<file path="src/rtl/load_store_unit.sv">
// load_store_unit
//   Memory-stage controller in front of data_memory. Accepts one load or
//   store, forms the effective address (base + offset, modular), classifies
//   the access, drives the memory for one ISSUE cycle and returns a single
//   cycle response to writeback.
//
//   State   | meaning
//   --------+--------------------------------------------------------------
//   IDLE    | ready for a request; classification happens on accept
//   ISSUE   | memory enable asserted for exactly this cycle
//   WAIT    | memory performs its registered read
//   CAPTURE | mem_rdata sampled into resp_data at the end of this cycle
//   DONE    | resp_valid pulse; returns to IDLE unconditionally
//
//   Optional build macro: LSU_MISALIGN_TRAP_EN
//     defined     -> misaligned half/word accesses fault, memory untouched
//     not defined -> no alignment check; ea is issued unchanged
//
// Ports
//   clk, rst                 clock, synchronous active-high reset
//   req_valid / req_ready    request handshake (req_ready doubles as stall)
//   req_load, req_store      access kind
//   req_funct3               RISC-V funct3, forwarded as load/store type
//   req_base, req_offset     effective address operands
//   req_wdata, req_rd        store data, destination register
//   mem_*                    data_memory drive (addr, data, types, enables)
//   mem_rdata                data_memory read data (registered by memory)
//   resp_valid               one-cycle response pulse
//   resp_data                load data / faulting ea / 0 for stores
//   resp_rd, resp_rd_we      writeback target and write enable
//   resp_fault               access rejected
module load_store_unit #(
  parameter logic [31:0] ADDR_LIMIT = 32'h0000_1000
) (
  input  logic        clk,
  input  logic        rst,
  input  logic        req_valid,
  output logic        req_ready,
  input  logic        req_load,
  input  logic        req_store,
  input  logic [2:0]  req_funct3,
  input  logic [31:0] req_base,
  input  logic [31:0] req_offset,
  input  logic [31:0] req_wdata,
  input  logic [4:0]  req_rd,
  output logic [31:0] mem_addr,
  output logic [31:0] mem_wdata,
  output logic [2:0]  mem_load_type,
  output logic [2:0]  mem_store_type,
  output logic        mem_read_en,
  output logic        mem_write_en,
  input  logic [31:0] mem_rdata,
  output logic        resp_valid,
  output logic [31:0] resp_data,
  output logic [4:0]  resp_rd,
  output logic        resp_rd_we,
  output logic        resp_fault
);

  typedef enum logic [2:0] {IDLE, ISSUE, WAIT, CAPTURE, DONE} state_t;

  state_t      state;
  logic        is_load;
  logic [31:0] ea;
  logic        illegal;
  logic        out_of_range;
  logic        misaligned;
  logic        fault;

  assign ea = req_base + req_offset;

  // Legal load types: 000,001,010,100,101. Legal store types: 000,001,010.
  always_comb begin
    illegal = 1'b0;
    if (req_load == req_store)
      illegal = 1'b1;
    else if (req_load)
      illegal = (req_funct3 == 3'b011) || (req_funct3[2:1] == 2'b11);
    else
      illegal = (req_funct3 > 3'b010);
  end

  assign out_of_range = (ea >= ADDR_LIMIT);

`ifdef LSU_MISALIGN_TRAP_EN
  // funct3[1:0] encodes size for both loads and stores: 01 half, 10 word.
  assign misaligned = ((req_funct3[1:0] == 2'b01) && ea[0]) ||
                      ((req_funct3[1:0] == 2'b10) && (ea[1:0] != 2'b00));
`else
  assign misaligned = 1'b0;
`endif

  assign fault     = illegal | out_of_range | misaligned;
  assign req_ready = (state == IDLE) && !rst;

  always_ff @(posedge clk) begin
    if (rst) begin
      state          <= IDLE;
      is_load        <= 1'b0;
      mem_addr       <= '0;
      mem_wdata      <= '0;
      mem_load_type  <= '0;
      mem_store_type <= '0;
      mem_read_en    <= 1'b0;
      mem_write_en   <= 1'b0;
      resp_valid     <= 1'b0;
      resp_data      <= '0;
      resp_rd        <= '0;
      resp_rd_we     <= 1'b0;
      resp_fault     <= 1'b0;
    end else begin
      case (state)
        IDLE: begin
          if (req_valid) begin
            resp_rd <= req_rd;
            if (fault) begin
              state      <= DONE;
              resp_valid <= 1'b1;
              resp_fault <= 1'b1;
              resp_data  <= ea;
              resp_rd_we <= 1'b0;
            end else begin
              // Address, data and types stay put until the next legal accept.
              state          <= ISSUE;
              is_load        <= req_load;
              mem_addr       <= ea;
              mem_wdata      <= req_wdata;
              mem_load_type  <= req_funct3;
              mem_store_type <= req_funct3;
              mem_read_en    <= req_load;
              mem_write_en   <= req_store;
            end
          end
        end
        ISSUE: begin
          mem_read_en  <= 1'b0;
          mem_write_en <= 1'b0;
          if (is_load) begin
            state <= WAIT;
          end else begin
            state      <= DONE;
            resp_valid <= 1'b1;
            resp_fault <= 1'b0;
            resp_data  <= '0;
            resp_rd_we <= 1'b0;
          end
        end
        WAIT: begin
          state <= CAPTURE;
        end
        CAPTURE: begin
          // Memory data is returned as-is; extension is the memory's job.
          state      <= DONE;
          resp_valid <= 1'b1;
          resp_fault <= 1'b0;
          resp_data  <= mem_rdata;
          resp_rd_we <= (resp_rd != 5'd0);
        end
        DONE: begin
          state      <= IDLE;
          resp_valid <= 1'b0;
          resp_fault <= 1'b0;
          resp_rd_we <= 1'b0;
        end
        default: state <= IDLE;
      endcase
    end
  end

endmodule
</file>
<file path="config.mk">
export PLATFORM = ihp-sg13g2
export DESIGN_NAME = load_store_unit
export DESIGN_NICKNAME = d
export VERILOG_FILES = /design/src/rtl/load_store_unit.sv
export SDC_FILE = /design/constraint.sdc
export NUM_CORES = 1
export LEC_CHECK = 0
export ABC_AREA = 1
export ABC_CLOCK_PERIOD_IN_PS = 4600
export BUFFER_PORTS_ARGS = -buffer_cell sg13g2_buf_4
export CORE_MARGIN = 22
export CORE_UTILIZATION = 55
export CTS_BUF_LIST = sg13g2_buf_4 sg13g2_buf_8 sg13g2_buf_16
export DETAILED_ROUTE_END_ITERATION = 12
export PLACE_DENSITY_LB_ADDON = 0.12
export SETUP_SLACK_MARGIN = 0.3
export SKIP_CTS_REPAIR_TIMING = 1
export SYNTH_ARGS = -nofsm -noshare
export SYNTH_HDL_FRONTEND = slang
export SYNTH_SLANG_ARGS = --single-unit
</file>
<file path="constraint.sdc">
create_clock -name clk -period 4.6 [get_ports clk]
set_input_delay 0.46 -clock clk [delete_from_list [all_inputs] [get_ports clk]]
set_output_delay 0.46 -clock clk [all_outputs]
set_load 0.01 [all_outputs]
</file>
## Word level (Yosys, flattened, before mapping)

Index checks and enable logic that the tools add are counted.

- Output and inout port bits: 113
- Register bits after elaboration: 113
- Bits of input ports: 141

- Reduce and logical (&&, ||, !) cells: 16
- Magnitude comparators: 2
- Add/sub/neg operators: 1
- Mux-type cells: 25
- Bitwise logic cells: 2
- Equality and inequality tests: 11

Operator list:

| cell | number |
|---|---|
| $mux 32 | 3 |
| $pmux 32 s3 | 1 |
| $add 32x32->32 | 1 |
| $ge 32x13->1 const B | 1 |
| $mux 1 | 12 |
| $pmux 3 s4 | 1 |
| $reduce_and 4->1 | 3 |
| $eq 3x2->1 const B | 3 |
| $mux 3 | 3 |
| $ne 2x2->1 const B | 4 |
| $pmux 1 s4 | 2 |
| $reduce_and 3->1 | 2 |
| $reduce_bool 3->1 | 2 |
| $reduce_bool 5->1 | 1 |
| $pmux 1 s2 | 2 |
| $reduce_bool 4->1 | 1 |
| $eq 3x1->1 const B | 1 |
| $eq 3x3->1 const B | 1 |
| $gt 3x2->1 const B | 1 |
| $logic_not 3->1 | 1 |
| $pmux 1 s3 | 1 |
| $eq 2x2->1 const B | 1 |
| $reduce_and 2->1 | 1 |
| $reduce_bool 2->1 | 1 |
| other kinds (7) | 7 |

## Depth between registers and ports, before layout

- Word-level depth: 8
- Gate-level depth with buffers: 42
- Mapped depth without buffers: 40

## Worst setup path after synthesis

Ideal clock, no wire load.

- Path kind: input to register
- From: input port req_base[1]
- To: register mem_addr[12]
- Cell stages on the path: 34
- Arrival time: 2.806 ns
- Setup time: 0.118 ns
- Required time: 4.482 ns
- Slack: 1.676 ns
- Path buffers: 3
- Cell sequence: xnor2_1 -> nor2b_2 -> nand2_1 -> nand2_2 -> nand2_2 -> nand2_2 -> nand3_1 -> nand2_1 -> nand3_1 -> nand2_2 -> nand3_1 -> nand2_1 -> nand2_2 -> nand2_2 -> nand2_2 -> nand2_1 -> nand2_2 -> nand2_2 -> nand3_1 -> nand2_1 -> nand2_2 -> nand2_2 -> nand2_2 -> nand2_1 -> xor2_1 -> nand4_1 -> nor2_1 -> nand3_1 -> nor3_2 -> nand2_2 -> buf_8 -> buf_8 -> buf_16 -> and3_1

- Longest elaborated chain between the ends: 5

Ends and longest elaborated chain:

| item | line | RTL |
|---|---|---|
| start, declared | 42 | `input logic [31:0] req_base,` |
| $add 32x32->32 (*) | 70 | `assign ea = req_base + req_offset;` |
| $ge 32x13->1 | 83 | `assign out_of_range = (ea >= ADDR_LIMIT);` |
| $or 1x1->1 | 93 | `assign fault = illegal \| out_of_range \| misaligned;` |
| $not 1->1 (no source line) | - |  |
| $reduce_and 3->1 (no source line) | - |  |
| end signal, assigned | 100 | `mem_addr <= '0;` |
| end signal, assigned | 126 | `mem_addr <= ea;` |
| end, declared | 46 | `output logic [31:0] mem_addr,` |

Mark *: on every way between the ends. The rest lies on a longest branch, timed or not.
A chain may end at the register's enable or synchronous reset.

## Worst setup path in the final report

- From: input port req_offset[0]
- To: register mem_wdata[11]

- Longest elaborated chain between the ends: 5

Ends and longest elaborated chain:

| item | line | RTL |
|---|---|---|
| start, declared | 43 | `input logic [31:0] req_offset,` |
| $add 32x32->32 | 70 |  |
| $ge 32x13->1 | 83 |  |
| $or 1x1->1 | 93 |  |
| $not 1->1 (no source line) | - |  |
| $reduce_and 3->1 (no source line) | - |  |
| end signal, assigned | 127 | `mem_wdata <= req_wdata;` |
| end, declared | 47 | `output logic [31:0] mem_wdata,` |

No other way between the ends.

==> results_dict.tcl <==
set metrics [dict create \
    outcome "complete, but fails checks" \
    violations "fanout limit" \
    timing.fmax_ghz 0.2937 \
    synth_seq_cells 113 \
    cap_violations 0 \
    required_ps 4830 \
    crit_fanout 7 \
    drv_fanout 1 \
    clkPwrFrac_pct 45.0 \
    startpoint_type "input port" \
    slew_headroom_pct 76.91 \
    first_global_vias 7148 \
    n_antenna_cell 0 \
    via_per_inst 5.418 \
    setup.worst_path.class "in -> reg" \
    grt.total_usage_pct 12.23 \
    grt_overflow 0 \
    drc 0 \
    synth.distinct_cells 31 \
    endpoint_kind "flip-flop" \
    placed_cell_area_um2 16680 \
    antenna_found_initial 0 \
    num-nets-final 1460 \
    slew_violations 0 \
    seq_area_frac_synth_pct 44.54 \
    critical-path-slowest-cell "buf_1" \
    grt_max_degree 17 \
    drt_iter0_markers 414 \
    p_int_mw 2.603 \
    peakVddDrop_mv 4.086 \
    fin_setup_tns_ps 0 \
    routed_wl_mm 34.45 \
    clk_pin_slew_ps 20 \
    rsz0062_at_grt "no" \
    power_density_nw_per_um2 177.3 \
    dr_total_vias 7217 \
    fin_crit_sh_pct 74.01 \
    gp_congestion 0.5729 \
    crit_arrival_ps 3630 \
    cts_tree "done" \
    fin_util_pct 82.49 \
    critPathTopFamily "simple AND/OR/NAND/NOR gates" \
    fin_worst_skew_ps 7.246 \
    numClockSinks 113 \
    finalHoldViolations 0 \
    synth_ff_type "dfrbpq_1" \
    switchingPower_mw 0.6351 \
    area_delta_synth_final_pct 46.97 \
    io_pins 254 \
    syn_avg_cell_area_um2 13.98 \
    path_buf_inv 6 \
    synth_top_cell_by_area "dfrbpq_1" \
    finalSetupViolations 0 \
    hpwl_mm 26.70 \
    design.core.area_um2 22150 \
    root_buffer "buf_8" \
    detail-route-antenna-nets 0 \
    synth_top_area_share_pct 44.54 \
    crit_top_cell "nand2_1" \
    layout-drive-gt1-share_pct 24.92 \
    grt_pass1_wl_mm 51.47 \
    worst_slew_pin_slew_ps 579.1 \
    yosys-top-cells-area "dfrbpq_1, nand2_1, nor2_1" \
    die_x_um 194.3 \
    syn_inst 889 \
    row_count 39 \
    clkLatencyLatePin_ps 370 \
    finish.instance_area_um2 18270 \
    cpPeakStageDelay_ps 200 \
    drtPass1Iterations 5 \
    p_sw_share_pct 19.61 \
    period_minus_slack_ps 3404 \
    portBuffers 253 \
    min_path_type "in -> reg" \
    die_area_um2 37770 \
    leakagePower_nw 395.4 \
    num_tap_cells 0 \
    die_y_um 194.3 \
    initial_core_util_pct 56.12 \
    seq_power_share_pct 43.3 \
    cts_buffers 49 \
    p_comb_share_pct 11.8 \
    ys_warn_count 1 \
    clk_path_buf_depth 3 \
    wire_per_inst_um 25.86 \
    htree_num_levels 5 \
    netlist_area_um2 12430 \
]
==> metrics by stage <==
stage / setup slack, ps / instances / hold WS (ps) / power (mW)
after floorplan: 1676 / 1001 / 288.4 / 1.612
after global placement: 1012 / 1268 / 276.8 / 1.774
after detailed placement: 897.5 / 1268 / 277.8 / 1.784
after CTS: 1235 / 1332 / 257.8 / 3.237
after global routing: 803.8 / 1332 / 257.6 / 3.338
final: 1196 / 1332 / 277.3 / 3.239
==> layer usage <==
layer	GRT usage [%]	wire length, um
Metal3	17.75	14260
Metal4	0.1806	1148
Metal2	32.74	19040
Metal5	0	0
==> path summary, 6_finish.rpt <==
check | endpoint | start | slack [ps] | cells past startpoint
setup / recovery | mem_wdata[11]$_SDFFE_PP0P_ | req_offset[0] | 1200 | 43
hold reg to reg | mem_addr[28]$_SDFFE_PP0P_ | mem_addr[28]$_SDFFE_PP0P_ | 280 | 1
setup reg to reg | resp_data[6]$_SDFFE_PP0P_ | state[0]$_SDFFE_PP0P_ | 2520 | 11
hold / removal | mem_wdata[6]$_SDFFE_PP0P_ | req_wdata[6] | 280 | 3
==> flip-flops by register name (all words and copies together) (netlist names) <==
register	cells
mem_addr	32
resp_rd_we	1
resp_valid	1
resp_data	32
mem_store_type	3
mem_wdata	32
resp_fault	1
is_load	1
resp_rd	5
state	3
mem_write_en	1
mem_read_en	1
==> layout by cell type (no fill, tap or decap) <==
master and count:
xor2_1 16, dfrbpq_1 113, inv_2 2, buf_16 16
nor2_2 1, nor2_1 127, a22oi_1 31, inv_1 88
or2_1 13, nand3_1 70, nand2_1 181, a21oi_1 80
or2_2 1, nor2b_1 4, nand4_1 33, a221oi_1 2
buf_8 33, nor3_1 2, buf_4 253, o21ai_1 16
xnor2_1 18, and3_1 20, nor3_2 1, a21o_1 2
tiehi 113, nand2_2 24, nor2b_2 1, buf_1 69
nand2b_1 2
==> synthesized netlist by cell type (16+ instances only) <==
cell type and n:
nand4_1 33, nand2_2 24, xor2_1 16, a22oi_1 31
a21oi_1 80, nand2_1 181, xnor2_1 18, nand3_1 70
dfrbpq_1 113, buf_1 24, o21ai_1 16, and3_1 20
inv_1 73, nor2_1 127
==> final cells by class <==
cell class / instances / area (um^2)
inverters: 75 / 411.9
multi-input cells: 645 / 5743
repair buffers: 322 / 4173
clock buffers: 49 / 1504
clock inverters: 15 / 81.65
fillers: 913 / 3879
flip-flops and latches: 113 / 5536
tie cells: 113 / 820.1
==> power by group through the flow <==
stage	clock, mW	combinational (mW)	sequential, mW
floorplan	0	0.197	1.42
global placement	0	0.365	1.41
detailed placement	0	0.373	1.41
CTS	1.46	0.378	1.40
global route	1.51	0.420	1.40
finish	1.46	0.381	1.40
==> worst reg2reg max path, stage delays in order, from the launching register on <==
cell and delay, ps:
dfrbpq_1 190, inv_1 80, nor2_1 70, inv_1 120
nor2_1 110, a221oi_1 490, nand2_1 160, nor2_2 160
buf_1 190, buf_1 210, nor2_1 80, nor2_1 80
==> cells by family after synthesis <==
| group | Yosys count | synth area share (%) |
|---|---|---|
| xor+xnor | 34 | 3.971 |
| buf+inv | 130 | 9.211 |
| simple gates | 480 | 32.07 |
| flops | 113 | 44.54 |
| other cells | 1 | 0.05839 |
| compound gates | 131 | 10.15 |
No activity file was read; power rests on OpenSTA's default activity.
